--- config.mk ---
export PLATFORM = asap7
export DESIGN_NAME = mdu
export DESIGN_NICKNAME = d
export VERILOG_FILES = /design/src/rtl/mdu_pkg.sv /design/src/rtl/mdu_step.sv /design/src/rtl/mdu.sv
export SDC_FILE = /design/constraint.sdc
export NUM_CORES = 1
export LEC_CHECK = 0
export BUFFER_PORTS_ARGS = -buffer_cell BUFx4_ASAP7_75t_R
export CAP_MARGIN = 20
export CORE_ASPECT_RATIO = 1.1
export CORE_UTILIZATION = 46
export CORNER = WC
export CTS_CLUSTER_DIAMETER = 40
export DETAILED_ROUTE_END_ITERATION = 10
export PLACE_DENSITY = 0.69
export RECOVER_POWER = 100
export SYNTH_ARGS = -nofsm -noshare
export SYNTH_HDL_FRONTEND = slang
export SYNTH_SLANG_ARGS = --single-unit
--- constraint.sdc ---
# times in ps, capacitances in fF
create_clock -name clk -period 853 [get_ports clk]
set_clock_uncertainty 10 [all_clocks]
set_input_delay 85.3 -clock clk [delete_from_list [all_inputs] [get_ports clk]]
set_output_delay 85.3 -clock clk [all_outputs]
set_load 10 [all_outputs]
--- src/rtl/mdu_pkg.sv ---
// mdu_pkg: operation codes, FSM state type and op-class helpers for the multiply/divide unit.
package mdu_pkg;

    localparam logic [3:0] MDU_MULT  = 4'd0;
    localparam logic [3:0] MDU_MULTU = 4'd1;
    localparam logic [3:0] MDU_DIV   = 4'd2;
    localparam logic [3:0] MDU_DIVU  = 4'd3;
    localparam logic [3:0] MDU_MFHI  = 4'd4;
    localparam logic [3:0] MDU_MFLO  = 4'd5;
    localparam logic [3:0] MDU_MTHI  = 4'd6;
    localparam logic [3:0] MDU_MTLO  = 4'd7;

    typedef enum logic [1:0] {
        S_IDLE = 2'd0,
        S_CALC = 2'd1,
        S_FIX  = 2'd2
    } mdu_state_e;

    // MULT/MULTU/DIV/DIVU occupy codes 0..3
    function automatic logic is_muldiv(input logic [3:0] op);
        return op[3:2] == 2'b00;
    endfunction

    function automatic logic is_signed_op(input logic [3:0] op);
        return op == MDU_MULT || op == MDU_DIV;
    endfunction

endpackage

--- src/rtl/mdu_step.sv ---
// mdu_step: one combinational iteration of shift-add multiply or restoring divide.
//   is_div : 1 selects restoring-divide step, 0 selects shift-add step
//   acc_i  : accumulator, [2W:W] partial sum / remainder, [W-1:0] multiplier / quotient bits
//   b      : multiplicand (multiply) or divisor (divide) magnitude
//   acc_o  : accumulator after one step
module mdu_step
    import mdu_pkg::*;
#(
    parameter int WIDTH = 32
) (
    input  logic               is_div,
    input  logic [2*WIDTH:0]   acc_i,
    input  logic [WIDTH-1:0]   b,
    output logic [2*WIDTH:0]   acc_o
);

    logic [WIDTH:0]   sum;
    logic [WIDTH+1:0] diff;
    logic [2*WIDTH:0] mul_acc;
    logic [2*WIDTH:0] shifted;

    always_comb begin
        // add multiplicand under the current multiplier bit, then shift the whole accumulator right
        sum     = acc_i[2*WIDTH:WIDTH] + (acc_i[0] ? {1'b0, b} : {(WIDTH+1){1'b0}});
        mul_acc = {1'b0, sum, acc_i[WIDTH-1:1]};
        // shift next dividend bit into the remainder and trial-subtract; borrow means restore
        shifted = {acc_i[2*WIDTH-1:0], 1'b0};
        diff    = {1'b0, shifted[2*WIDTH:WIDTH]} - {2'b00, b};
        acc_o   = !is_div ? mul_acc :
                  diff[WIDTH+1] ? shifted : {diff[WIDTH:0], shifted[WIDTH-1:1], 1'b1};
    end

endmodule

--- src/rtl/mdu.sv ---
// mdu: iterative multiply/divide unit with HI/LO registers, one operand bit per cycle.
//   clk, rst (async, active-low)
//   start, op, in1, in2 : issue strobe, operation, rs/rt operands
//   cancel              : abort an operation in flight
//   busy, done, div_zero: in flight, HI/LO just written by MULT/DIV, last divide had zero divisor
//   hi, lo, result      : architectural registers and MFHI/MFLO read port
module mdu
    import mdu_pkg::*;
#(
    parameter int WIDTH = 32
) (
    input  logic             clk,
    input  logic             rst,
    input  logic             start,
    input  logic [3:0]       op,
    input  logic [WIDTH-1:0] in1,
    input  logic [WIDTH-1:0] in2,
    input  logic             cancel,
    output logic             busy,
    output logic             done,
    output logic             div_zero,
    output logic [WIDTH-1:0] hi,
    output logic [WIDTH-1:0] lo,
    output logic [WIDTH-1:0] result
);

    localparam int CW = $clog2(WIDTH + 1);
    localparam int AW = 2 * WIDTH + 1;

    mdu_state_e       state_q, state_d;
    logic [CW-1:0]    cnt_q, cnt_d;
    logic [AW-1:0]    acc_q, acc_d, acc_step;
    logic [WIDTH-1:0] b_q, b_d;
    logic [WIDTH-1:0] hi_q, hi_d;
    logic [WIDTH-1:0] lo_q, lo_d;
    logic             is_div_q, is_div_d;
    logic             neg_p_q, neg_p_d;
    logic             neg_r_q, neg_r_d;
    logic             dz_q, dz_d;
    logic             done_q, done_d;
    logic             div_zero_q, div_zero_d;
    logic             sa, sb, op_div;
    logic [WIDTH-1:0] mag_a, mag_b, quo, rem;
    logic [2*WIDTH-1:0] prod;

    mdu_step #(.WIDTH(WIDTH)) u_step (
        .is_div (is_div_q),
        .acc_i  (acc_q),
        .b      (b_q),
        .acc_o  (acc_step)
    );

    always_comb begin
        sa     = is_signed_op(op) & in1[WIDTH-1];
        sb     = is_signed_op(op) & in2[WIDTH-1];
        mag_a  = sa ? -in1 : in1;
        mag_b  = sb ? -in2 : in2;
        op_div = op == MDU_DIV || op == MDU_DIVU;
        // sign fix-up: product and quotient follow sign mismatch, remainder follows dividend
        prod   = neg_p_q ? -acc_q[2*WIDTH-1:0] : acc_q[2*WIDTH-1:0];
        quo    = neg_p_q ? -acc_q[WIDTH-1:0] : acc_q[WIDTH-1:0];
        rem    = neg_r_q ? -acc_q[2*WIDTH-1:WIDTH] : acc_q[2*WIDTH-1:WIDTH];
        state_d    = state_q;
        cnt_d      = cnt_q;
        acc_d      = acc_q;
        b_d        = b_q;
        hi_d       = hi_q;
        lo_d       = lo_q;
        is_div_d   = is_div_q;
        neg_p_d    = neg_p_q;
        neg_r_d    = neg_r_q;
        dz_d       = dz_q;
        done_d     = 1'b0;
        div_zero_d = div_zero_q;
        case (state_q)
            S_IDLE: begin
                if (start && !cancel) begin
                    hi_d = op == MDU_MTHI ? in1 : hi_q;
                    lo_d = op == MDU_MTLO ? in1 : lo_q;
                    if (is_muldiv(op)) begin
                        state_d    = S_CALC;
                        cnt_d      = CW'(WIDTH);
                        // low half holds the bits consumed per step: multiplier or dividend
                        acc_d      = {{(WIDTH+1){1'b0}}, op_div ? mag_a : mag_b};
                        b_d        = op_div ? mag_b : mag_a;
                        is_div_d   = op_div;
                        neg_p_d    = sa ^ sb;
                        neg_r_d    = sa;
                        dz_d       = op_div && in2 == '0;
                        div_zero_d = 1'b0;
                    end
                end
            end
            S_CALC: begin
                if (cancel) begin
                    state_d = S_IDLE;
                end else begin
                    acc_d   = acc_step;
                    cnt_d   = cnt_q - 1'b1;
                    state_d = cnt_q == CW'(1) ? S_FIX : S_CALC;
                end
            end
            S_FIX: begin
                state_d = S_IDLE;
                if (!cancel) begin
                    hi_d       = is_div_q ? rem : prod[2*WIDTH-1:WIDTH];
                    lo_d       = is_div_q ? quo : prod[WIDTH-1:0];
                    done_d     = 1'b1;
                    div_zero_d = dz_q;
                end
            end
            default: state_d = S_IDLE;
        endcase
    end

    always_ff @(posedge clk or negedge rst) begin
        if (!rst) begin
            state_q    <= S_IDLE;
            cnt_q      <= '0;
            acc_q      <= '0;
            b_q        <= '0;
            hi_q       <= '0;
            lo_q       <= '0;
            is_div_q   <= 1'b0;
            neg_p_q    <= 1'b0;
            neg_r_q    <= 1'b0;
            dz_q       <= 1'b0;
            done_q     <= 1'b0;
            div_zero_q <= 1'b0;
        end else begin
            state_q    <= state_d;
            cnt_q      <= cnt_d;
            acc_q      <= acc_d;
            b_q        <= b_d;
            hi_q       <= hi_d;
            lo_q       <= lo_d;
            is_div_q   <= is_div_d;
            neg_p_q    <= neg_p_d;
            neg_r_q    <= neg_r_d;
            dz_q       <= dz_d;
            done_q     <= done_d;
            div_zero_q <= div_zero_d;
        end
    end

    assign busy     = state_q != S_IDLE;
    assign done     = done_q;
    assign div_zero = div_zero_q;
    assign hi       = hi_q;
    assign lo       = lo_q;
    assign result   = op == MDU_MFHI ? hi_q : op == MDU_MFLO ? lo_q : '0;

endmodule

* Word-level counts from Yosys, hierarchy flattened
Cells that the tools add are included.
** Storage, ports and cells
- Bits in registers :: 175
- Bits of input ports :: 72
- Output and inout port bits :: 99
- Word-level logic and storage cells :: 97
** Operators by class
- Add/subtract/negate cells :: 8
- Bitwise operators :: 3
- Reduce and logical (&&, ||, !) cells :: 18
- Mux-type cells :: 41
- Eq/ne operators :: 15
** Operators with widths (count)
- $mux W32 :: 17
- $mux W65 :: 5
- $pmux W65 S2 :: 1
- $neg A32 Y32 :: 4
- $pmux W32 S2 :: 2
- $mux W64 :: 1
- $neg A64 Y64 :: 1
- $sub A33 B32 Y34 :: 1
- $add A33 B33 Y33 :: 1
- $logic_not A32 Y1 :: 1
- $mux W6 :: 3
- $eq A4 B3 Y1 const B :: 4
- $reduce_and A4 Y1 :: 4
- $ne A2 B2 Y1 const B :: 6
- $pmux W6 S2 :: 1
- $eq A4 B2 Y1 const B :: 2
- $mux W2 :: 4
- $eq A6 B1 Y1 const B :: 1
- $reduce_bool A2 Y1 :: 3
- $sub A6 B1 Y6 const B :: 1
- $mux W1 :: 5
- $logic_not A2 Y1 :: 2
- $logic_not A4 Y1 :: 1
- $pmux W2 S2 :: 1
- 10 further kinds :: 13

* Depth between registers and ports, before layout
Gate-level depths: netlist of the first run.
- Depth after elaboration :: 8
- Depth in mapped cells :: 16
- Mapped depth without buffers :: 12

* Hierarchy
From an unflattened synthesis of the first run, not the netlist that was laid out.
** Second synthesis, totals
- Cells, all modules :: 2522
- Area total of the unflattened synthesis :: 303.658 sq um
** Modules (own cells, without submodules)
- mdu :: seq. area each 66.339 sq um, area each 188.738 sq um, instances 1, cells each 1432
- mdu_step :: seq. area each 0.000 sq um, area each 114.920 sq um, instances 1, cells each 1090

* Worst setup path after synthesis of the first run
OpenSTA, ideal clock, no wires.
- Kind :: register to register
- Start point :: register acc_q[0]
- End point :: register acc_q[61]
- Arrival time :: 922.1 ps
- Library setup time :: 34.7 ps
- Clock period less this slack :: 966.8 ps
- Buffers on the path :: 5
- Stages on the path, launching flop included :: 17
- Setup slack :: -113.8 ps
- Data required time :: 808.3 ps
- Cell sequence :: DFFASRHQNx1 BUFx2 BUFx2 BUFx2 BUFx2 BUFx2 OR2x2 FAx1 AO32x1 OA31x2 AO211x2 AOI221x1 OA21x2 OA31x2 OA211x2 XNOR2x2 AO21x1
** On the way
- Longest elaborated chain between the ends :: 5
** RTL lines
- start, declared :: line mdu.sv:32 : logic [AW-1:0] acc_q, acc_d, acc_step;
- start signal, assigned :: line mdu.sv:120 : acc_q <= '0;
- start signal, assigned :: line mdu.sv:133 : acc_q <= acc_d;
- $mux W32 :: line mdu_step.sv:24 : sum = acc_i[2*WIDTH:WIDTH] + (acc_i[0] ? {1'b0, b} : {(WIDTH+1){1'b0}});
- $add A33 B33 Y33 :: line mdu_step.sv:24
- $mux W65 :: line mdu_step.sv:29 : acc_o = !is_div ? mul_acc :
- $mux W65 :: line mdu.sv:95 : if (cancel) begin
- $pmux W65 S2 :: line mdu.sv:75 : case (state_q)
Every way passes these cells. The select of a mux whose other input is x is not followed.
A chain may end at the register's enable or synchronous reset.

* Worst setup path after layout of the first run
- Start point :: register b_q[0]
- End point :: register acc_q[61]
** On the way
- Longest elaborated chain between the ends :: 5
- Elaborated cells on any way between the ends :: 7
- Classes of those cells :: 2 x add/sub; 5 x mux
** RTL lines
- start, declared :: line mdu.sv:33 : logic [WIDTH-1:0] b_q, b_d;
- start signal, assigned :: line mdu.sv:121 : b_q <= '0;
- start signal, assigned :: line mdu.sv:134 : b_q <= b_d;
- $mux W32 / $sub A33 B32 Y34 (equally long branches) :: line mdu_step.sv:24, mdu_step.sv:28
- $add A33 B33 Y33 / $mux W65 (equally long branches) :: line mdu_step.sv:24, mdu_step.sv:30
- $mux W65 * :: line mdu_step.sv:29
- $mux W65 * :: line mdu.sv:95
- $pmux W65 S2 * :: line mdu.sv:75
Every way passes the cells marked *; elsewhere a longest branch is shown, timed or not. The select of a mux whose other input is x is not followed.

==> reports/results.txt, run 1 <==
Outcome - complete, but fails checks
Failing checks - slew limit
Final cycle utilization of the critical path - 94.91%
Hold Path Class - in2reg
Sequential share of power - 19.9%
I/O pin cnt - 171
Max Clk Rate - 1235 MHz
Clock-pin transition on the worst setup and hold timing paths - 24 ps
Register area - 66.34 sq um
Total CTS buffers - 17
Cell Rows - 97
Yosys top cell by area - DFFASRHQNx1
Fin crit period - 809.6 ps
Total vias in the final route - 24920
Placer congestion estimate - 0.6363
Iteration-0 DRC Markers - 620
CP required - 929 ps
Area fraction of the dominant cell type after synthesis - 22.95%
Post-synthesis xor/xnor area fraction - 15.16%
Nets - 2699
Hold depth - 3
Overflow after GRT - 0
Post-route cell area - 319.3 sq um
Clock sinks - 175
Share of synthesized registers carrying an async set or reset - 100.0%
Slew HR - -74.33%
DR pass1 iterations - 5
Port-buffer cells - 170
RSZ-0062 raised after global routing - false
Final setup TNS - 0 ps
Largest family of logic cells by synthesized area - compound AO/OA/AOI/OAI gates
Hold Crit Start - in2[25]
Mapped Cells - 2351
Switching Share - 45.44%
#FFs+latches synth - 175
P_sw - 0.7497 mW
N_diodes - 0
Root Buffer - BUFx8
PD cells - 5167 mW/mm^2
Slew Limit Fails - 260
Grt M3 use - 28.52%
Antenna-violating nets left - 0
Largest net degree at the start of global routing - 76
Slew @ Worst Pin - 557.8 ps
FF-to-FF Start - b_q[0]
Die X - 25.90 um
Clock share of power - 14.1%
Die Span Y - 28.29 um
Peak VDD IR - 2397 uV
Top post-synthesis cells by count - 258 x AO21x1, 224 x XNOR2x2, 194 x AND2x2, 179 x BUFx2, 176 x INVx1
LEAKAGE - 3683 nW
Area of the multi-input gates - 201.1 sq um
Worst Setup SP - b_q[0]
Starting Density - 46.24%
Complex-gate fraction of the synthesized area - 30.60%
Critical path peak fanout - 6
Yosys warns - 1
Final WL - 8868 um
Adder-cell share of the synthesized area - 1.367%
Synth Flop Type - DFFASRHQNx1
Filler cells - 3279
Post-DP HPWL - 6915 um
Post-Synthesis Mean Instance Area - 0.1230 sq um
WL/cell - 3.131 um
Die area - 732.8 sq um
Setup WS post-layout - 43.39 ps
CTS tree - built
Simple-gate portion of the synthesized area - 22.45%
Vias in the first global route - 21200
Busiest layer in global routing - M2
P_int - 0.8963 mW
Most common cell in the netlist - AO21x1
Critical path type - reg2reg
# setup viols final - 0
Synth top area cells - DFFASRHQNx1 23%, XNOR2x2 12%, AO21x1 7.8%
Number of cells on the worst reg-to-reg path - 12
Post-synthesis sequential area ratio - 22.95%
First-pass GRT wire length - 12790 um
R2r setup slk - 43 ps
Area of the core - 625.1 sq um
Hold Fails Final Rpt - 0
Crit path DAT - 885 ps
Syn Std Cell Area - 289.1 sq um
Crit end category - register
M2 global-route usage - 32.76%
Netlist cell types - 49
GRT Util Overall - 14.22%
Post-place setup slack - 55.26 ps
Layout cell share with drive strength beyond 1 - 44.09%
Worst skew pair latency - 123 ps
Post-DR vias/cell - 8.798
Worst setup SP type - register
M4 usage - 4.296%
Layout area overhead - 10.44%
DRC - 0
Logic pwr share - 66.0%
Placement Cell Area - 313.4 sq um
CTS H-tree depth - 4
Max-Cap Viols - 0
CTS Buffer Depth - 2
-- cells in the final DEF, fill, tap and decap left out, types with 134 or more instances in the layout --
| cell type | netlist | layout |
|---|---|---|
| AND2x2 | 194 | 194 |
| AO21x1 | 258 | 258 |
| BUFx2 | 179 | 189 |
| DFFASRHQNx1 | 175 | 175 |
| INVx1 | 176 | 174 |
| NAND2x1 | 137 | 137 |
| OA211x2 | 134 | 134 |
| OA21x2 | 146 | 146 |
| TIEHIx1 | 1 | 175 |
| XNOR2x2 | 224 | 224 |
-- layout make-up --
type	instances	area share, %
tap	194	1.772
tie	175	2.398
sequential	175	20.78
inverter	177	2.443
clock buffer	17	1.662
multi-input combinational	1812	63.00
clock inverter	15	1.110
timing repair buffer	267	6.841
-- what timing repair did --
action	4_1_cts	5_1_grt
hold endpoints to repair	60	0
gates resized for setup	0	0
hold buffers	3	0
setup buffers	0	0
-- worst max-delay path, cell delays in order (launching register included) --
cell	delay [ps]
DFFASRHQNx1	94
BUFx2	46
OR3x1	57
FAx1	98
OA211x2	85
OA31x2	49
AO211x2	49
AOI221x1	58
OA21x2	62
OA31x2	45
OA211x2	51
XNOR2x2	44
AO21x1	26
-- path summary, 6_finish.rpt --
path                              to
max                        acc_q[61]
min                          b_q[25]
max reg2reg                acc_q[61]
min reg2reg                acc_q[64]
max in group asynchronous  acc_q[56]
min in group asynchronous     lo[30]
-- registers in the layout, indices dropped and copies added, names as in the netlist --
| register | cells |
|---|---|
| neg_p_q | 1 |
| acc_q | 65 |
| lo | 32 |
| done | 1 |
| state_q | 2 |
| dz_q | 1 |
| neg_r_q | 1 |
| cnt_q | 6 |
| hi | 32 |
| div_zero | 1 |
| b_q | 32 |
| is_div_q | 1 |
-- layer usage --
metal	up-vias	wire length, um
M7	-	0
M6	0	6
M5	4	321
M4	268	1321
M3	2332	4251
M2	13690	2967
M1	8628	-
-- power by group through the flow --
stage               clock (mW)  combinational, mW  sequential, mW
global route             0.240               1.12           0.333
finish                   0.232               1.09           0.329
floorplan                    0              0.935           0.296
CTS                      0.233               1.09           0.327
detailed placement           0               1.08           0.330
global placement             0               1.08           0.329
-- per-stage QoR --
stage                     hold slack, ps  utilization, %  total power, mW  cells
after global routing               19.59           51.07            1.691   2832
after floorplan                    47.05               -            1.232   2525
final                              22.71           51.07            1.650   2832
after CTS                          12.80           51.59            1.647   2832
after global placement             77.27           50.14            1.406   2797
after detailed placement           78.71           50.14            1.414   2797
-- cell families (layout without fill, tap and decap cells) --
logic type / count (synthesis) / count (layout)
AND/OR/NAND/NOR: 718 / 718
AO/OA/AOI/OAI: 792 / 792
buffers and inverters: 363 / 476
XOR/XNOR: 273 / 273
flip-flops: 175 / 175
other: 1 / 175
adder cells (fa/ha/maj): 29 / 29
(Power assumes the default switching activity.)
==> inputs of run 2 (changes only) <==
- REMOVE_ABC_BUFFERS: unset -> 1
==> run 2 against run 1 <==
- the flow still finishes with violations (slew limit)
- count of clock-buffer cells in the layout grew 1
- flip-flop and latch count is the same
- final area is essentially flat
- combinational power is essentially flat
- first-iteration DRC count grew 4.0%
- sequential power is essentially flat
- utilization is essentially flat
- worst hold slack lost 7.2 ps
- maximum frequency grew 1.7%
- largest cell class unchanged
==> reports/results.txt, run 2 (synthesis gave the netlist of run 1 again) <==
Post-DP HPWL - 6691 um (-3.2%)
Slew Limit Fails - 213 (-18%)
Setup WS post-layout - 56.80 ps (+13.40 ps)
Final Non-Filler Cells - 2829 (-0.11%)
Max-Cap Viols - 0 (unchanged)
Failing checks - slew limit
Fin crit period - 796.2 ps (-13.40 ps)
Area of the core - 625.1 sq um (unchanged)
Max Clk Rate - 1256 MHz (+1.7%)
Commonest non-fill, non-tap cells in the layout - 258 x AO21x1, 224 x XNOR2x2, 194 x AND2x2
Hold Path Class - in2reg
Die area - 732.8 sq um (unchanged)
Largest net degree at the start of global routing - 69 (-9.2%)
WL/cell - 3.078 um (-1.7%)
CP required - 930 ps (about the same)
Slew HR - -68.19% (+6.1 points)
Busiest layer in global routing - M2
First-pass GRT wire length - 12580 um (-1.6%)
Cell repeated most along the worst path - AO221x1
LEAKAGE - 3665 nW (-0.48%)
Clock-pin transition on the worst setup and hold timing paths - 22 ps (-2 ps)
# setup viols final - 0 (unchanged)
Critical path peak fanout - 43 (+37)
Dpl cells - 2794 (-0.11%)
Hold Fails Final Rpt - 0 (unchanged)
Die Span Y - 28.29 um (unchanged)
Worst r2r dst - acc_q[63]
Post-CTS Resized - 0 (unchanged)
Crit path cell chain - BUFx3 > NOR2x1 > XNOR2x2 > AO32x1 > AND2x2 > AND3x1 > AO221x1 > AO221x1 > AO21x1 > XNOR2x2 > AO221x1
CTS tree - built
Layout area overhead - 10.50% (about the same)
Final cycle utilization of the critical path - 93.34% (-1.6 points)
Outcome - complete, but fails checks
Number of cells on the worst reg-to-reg path - 11 (-1)
CTS H-tree depth - 4 (unchanged)
DR pass1 iterations - 4 (-1)
Layout cell share with drive strength beyond 1 - 44.02% (-0.064 points)
Crit end category - register
Crit path DAT - 873 ps (-12 ps)
Placer congestion estimate - 0.6405 (+0.66%)
Worst skew pair latency - 124 ps (about the same)
Total CTS buffers - 17 (unchanged)
Worst setup SP type - register
Top reg by flops - acc_q
DRC - 0 (unchanged)
Starting Density - 46.24% (unchanged)
Clock sinks - 175 (unchanged)
CTS Buffer Depth - 2 (unchanged)
Hold depth - 3 (unchanged)
Nets - 2696 (-0.11%)
Overflow after GRT - 0 (unchanged)
Slowest CP cell - DFFASRHQNx1
Crit-path max cell delay - 126 ps (+28 ps)
Slew @ Worst Pin - 538.2 ps (-19.65 ps)
Iteration-0 DRC Markers - 645 (+4.0%)
Post-DR vias/cell - 8.758 (-0.46%)
Hold Crit Start - in2[25]
Port-buffer cells - 170 (unchanged)
Cell family with most CP delay - compound AO/OA/AOI/OAI gates
Hold worst-path end - b_q[25]
M4 usage - 3.722% (-0.57 points)
Die X - 25.90 um (unchanged)
Max reg flops - 65 (unchanged)
Total vias in the final route - 24780 (-0.57%)
Commonest non-fill, non-tap cell in the layout - AO21x1
Worst Setup SP - acc_q[0]
Postcts setup bufs - 0 (unchanged)
Peak VDD IR - 1775 uV (-26%)
I/O pin cnt - 171 (unchanged)
N_diodes - 0 (unchanged)
Hold slack final - 15.53 ps (-7.177 ps)
Cell Rows - 97 (unchanged)
FF-to-FF Start - acc_q[0]
Root Buffer - BUFx8
Post-place setup slack - 54.13 ps (-1.125 ps)
Final WL - 8707 um (-1.8%)
R2r setup slk - 57 ps (+13 ps)
Antenna-violating nets left - 0 (unchanged)
Vias in the first global route - 21380 (+0.85%)
WP buf/inv - 1 (unchanged)
M2 global-route usage - 30.49% (-2.3 points)
Grt M3 use - 29.31% (+0.79 points)
Critical path type - reg2reg
GRT Util Overall - 13.89% (-0.33 points)
PD cells - 5100 mW/mm^2 (-1.3%)
Filler cells - 3341 (+1.9%)
RSZ-0062 raised after global routing - false
==> run 2: worst max path at each step <==
stage                      to  slack, ps  cells past startpoint
detailed placement  acc_q[26]         54                     11
global route        acc_q[54]         44                     11
CTS                 acc_q[54]         69                     11
finish              acc_q[63]         57                     11
floorplan           acc_q[53]       -402                     10
global placement    acc_q[26]         56                     11
==> run 2: repair_timing <==
action / 4_1_cts / 5_1_grt
endpoints found under the hold margin: 66 / 0
setup endpoints to repair: 0 / 0
hold buffers: 3 / 0
==> run 2: routing by layer <==
metal / wire length (um) / part of all wire, %
M7: 1 / 0.011
M5: 322 / 3.7
M2: 2906 / 33
M3: 4413 / 51
M4: 1061 / 12
M6: 2 / 0.023
==> run 2: power by group <==
part	switching (mW)	internal (mW)
clock network	0.102	0.120
registers	0.0806	0.248
logic	0.551	0.524
total	0.733	0.892
==> run 2: area by class of cell <==
cell class | count | area, sq um | share of cell area, %
clock inverters | 14 | 3.805 | 1.191
multi-input cells | 1812 | 201.1 | 62.96
inverters | 177 | 7.815 | 2.447
clock buffers | 18 | 5.482 | 1.716
tie cells | 175 | 7.655 | 2.396
well taps | 194 | 5.657 | 1.771
flip-flops and latches | 175 | 66.34 | 20.77
repair buffers | 264 | 21.55 | 6.746
==> run 2: tightest hold or removal path, stage by stage <==
cell	delay [ps]
BUFx4	30
XNOR2x2	39
OAI21x1	14
==> run 2: per-stage QoR <==
step                      cell area, sq um  setup TNS (ps)  power (mW)  utilization (%)
after detailed placement             313.1               0       1.406            50.08
after global placement               313.1               0       1.397            50.08
final                                319.4               0       1.629            51.10
after floorplan                      282.9          -20347       1.200                -
after CTS                            322.6               0       1.629            51.60
after global routing                 319.4               0       1.672            51.10
==> inputs of run 3 (changes only) <==
- CTS_BUF_LIST: unset -> BUFx8_ASAP7_75t_R
- PLACE_DENSITY: 0.69 -> 0.67
- clock period: 853 -> 845 ps (I/O delays scaled with it)
==> run 3 against run 2 <==
- the flow still finishes with violations (slew limit)
- first-iteration DRC count up 2.0%
- largest cell class unchanged
- cell count up 0.14%
- total power down 3.7%
- wire length up 1.4%
- critical path depth up 1
- die area unchanged
- non-clock buffer count up 5
- utilization down 0.69 points
- maximum frequency about the same
- final area down 1.4%
- flip-flop and latch count unchanged
- combinational power about the same
==> reports/results.txt, run 3 (synthesis gave the netlist of run 1 again) <==
Outcome - complete, but fails checks
Failing checks - slew limit
N_diodes - 0 (unchanged)
Post-CTS Resized - 0 (unchanged)
WP buf/inv - 1 (unchanged)
Total CTS buffers - 17 (unchanged)
CP required - 905 ps (-25 ps)
Commonest non-fill, non-tap cell in the layout - AO21x1
Total vias in the final route - 24920 (+0.59%)
Layout area overhead - 9.003%
GRT Util Overall - 14.21% (+0.32 points)
Iteration-0 DRC Markers - 658 (+2.0%)
Logic pwr share - 69.4% (+3.2 points)
Max Clk Rate - 1257 MHz (about the same)
Overflow after GRT - 0 (unchanged)
P_sw - 0.7156 mW (-2.4%)
Clock sinks - 175 (unchanged)
Hold buffer count at cts - 1 (-2)
LEAKAGE - 3605 nW (-1.6%)
Cell repeated most along the worst path - OA31x2
Die Span Y - 28.29 um (unchanged)
Sequential share of power - 21.4% (+1.2 points)
Critical path peak fanout - 5 (-88%)
Final WL - 8827 um (+1.4%)
Nets - 2701 (+0.19%)
Starting Density - 46.24% (unchanged)
Layout cell share with drive strength beyond 1 - 44.03% (about the same)
Max reg flops - 65 (unchanged)
Area of the core - 625.1 sq um (unchanged)
DRT M2 WL - 2975 um (+2.4%)
Slowest CP cell - DFFASRHQNx1
Slew HR - -64.65% (+3.5 points)
Fin crit period - 795.8 ps (-0.4092 ps)
DR pass1 iterations - 7 (+3)
Critical path type - reg2reg
Worst skew pair latency - 101 ps (-22 ps)
Slew @ Worst Pin - 526.9 ps (-11.31 ps)
CTS H-tree depth - 4 (unchanged)
Largest net degree at the start of global routing - 72 (+4.3%)
Worst setup SP type - register
CTS Buffer Depth - 2 (unchanged)
PD cells - 4979 mW/mm^2 (-2.4%)
Cell Rows - 97 (unchanged)
Final core occ - 50.41% (-0.69 points)
Register area - 66.34 sq um (unchanged)
Vias in the first global route - 21490 (+0.48%)
Max-Cap Viols - 0 (unchanged)
Die area - 732.8 sq um (unchanged)
I/O pin cnt - 171 (unchanged)
RSZ-0062 raised after global routing - false
Die X - 25.90 um (unchanged)
Hold Fails Final Rpt - 0 (unchanged)
Top reg by flops - acc_q
Postcts setup bufs - 0 (unchanged)
Slew Limit Fails - 198 (-7.0%)
Filler cells - 3358 (+0.51%)
Post-DP HPWL - 6815 um (+1.9%)
Crit path cell chain - OR3x1 > FAx1 > BUFx2 > AND3x1 > OA31x2 > AO211x2 > AOI221x1 > OA21x2 > OA31x2 > OA211x2 > XNOR2x2 > AO21x1
Hold slack final - 32.86 ps (+17.33 ps)
Port-buffer cells - 170 (unchanged)
Crit end category - register
Post-DR vias/cell - 8.797 (+0.45%)
Final cycle utilization of the critical path - 94.18% (+0.84 points)
DRC - 0 (unchanged)
M3 wire len - 4480 um (+1.5%)
CTS tree - built
Root Buffer - BUFx8
DR WL M4 - 1068 um (+0.66%)
Antenna-violating nets left - 0 (unchanged)
Cell family with most CP delay - compound AO/OA/AOI/OAI gates
Crit path DAT - 856 ps (-17 ps)
First-pass GRT wire length - 12820 um (+1.9%)
Hold Path Class - in2reg
Placer congestion estimate - 0.6305 (-1.6%)
Final Non-Filler Cells - 2833 (+0.14%)
Commonest non-fill, non-tap cells in the layout - 258 x AO21x1, 224 x XNOR2x2, 194 x AND2x2
Clock-pin transition on the worst setup and hold timing paths - 28 ps (+6 ps)
P_int - 0.8498 mW (-4.7%)
WL/cell - 3.116 um (+1.2%)
Switching Share - 45.61% (+0.59 points)
Clock share of power - 9.1% (-4.5 points)
Crit-path max cell delay - 121 ps (-5 ps)
# setup viols final - 0 (unchanged)
Peak VDD IR - 1529 uV (-14%)
Area of the multi-input gates - 201.1 sq um (unchanged)
Dpl cells - 2801 (+0.25%)
Final setup TNS - 0 ps (unchanged)
==> run 3: worst paths after layout <==
| check | endpoint | startpoint | depth (start not counted) | slack (ps) |
|---|---|---|---|---|
| worst max-delay path | acc_q[61] | b_q[0] | 12 | 49 |
| worst min-delay path | b_q[25] | in2[25] | 3 | 33 |
| worst max register to register | acc_q[61] | b_q[0] | 12 | 49 |
| worst min register to register | acc_q[64] | acc_q[64] | 1 | 81 |
| max in group asynchronous | hi[6] | rst | 3 | 293 |
| min in group asynchronous | acc_q[64] | rst | 2 | 104 |
==> run 3: power groups by stage <==
stage	registers (mW)	logic, mW	clock network [mW]
after floorplan	0.365	0.846	0
after global placement	0.337	1.08	0
after detailed placement	0.339	1.08	0
after CTS	0.335	1.09	0.145
after global routing	0.341	1.12	0.151
final	0.336	1.09	0.143
==> run 3: layout make-up <==
cell class / count / area share, %
clock buffers: 21 / 1.166
clock inverters: 10 / 0.2452
inverters: 177 / 2.480
multi-input cells: 1812 / 63.83
flip-flops and latches: 175 / 21.05
well taps: 194 / 1.795
tie cells: 175 / 2.429
repair buffers: 269 / 7.005
==> run 3: worst register-to-register path: stages, from the launching register on <==
cell and delay, ps:
DFFASRHQNx1 121, OR3x1 68, FAx1 87, BUFx2 63, AND3x1 46, OA31x2 46
AO211x2 45, AOI221x1 53, OA21x2 59, OA31x2 48, OA211x2 52, XNOR2x2 44
AO21x1 27
==> run 3: per-layer routing <==
layer | vias up | global-route usage, % | part of all wire [%]
M2 | 13900 | 31.99 | 34
M4 | 252 | 3.212 | 12
M5 | 4 | 3.517 | 3.3
M3 | 2135 | 30.14 | 51
M7 | - | 0.09158 | 0.068
M6 | 2 | 0.04219 | 0.057
M1 | 8633 | - | -
==> run 3: stage by stage <==
| stage | area [sq um] | power, mW | setup slack (ps) |
|---|---|---|---|
| final | 315.1 | 1.569 | 49.20 |
| after global routing | 315.1 | 1.611 | 29.65 |
| after CTS | 318.4 | 1.568 | 54.79 |
| after detailed placement | 313.9 | 1.423 | 57.51 |
| after global placement | 313.9 | 1.417 | 62.60 |
| after floorplan | 282.9 | 1.211 | -410.3 |
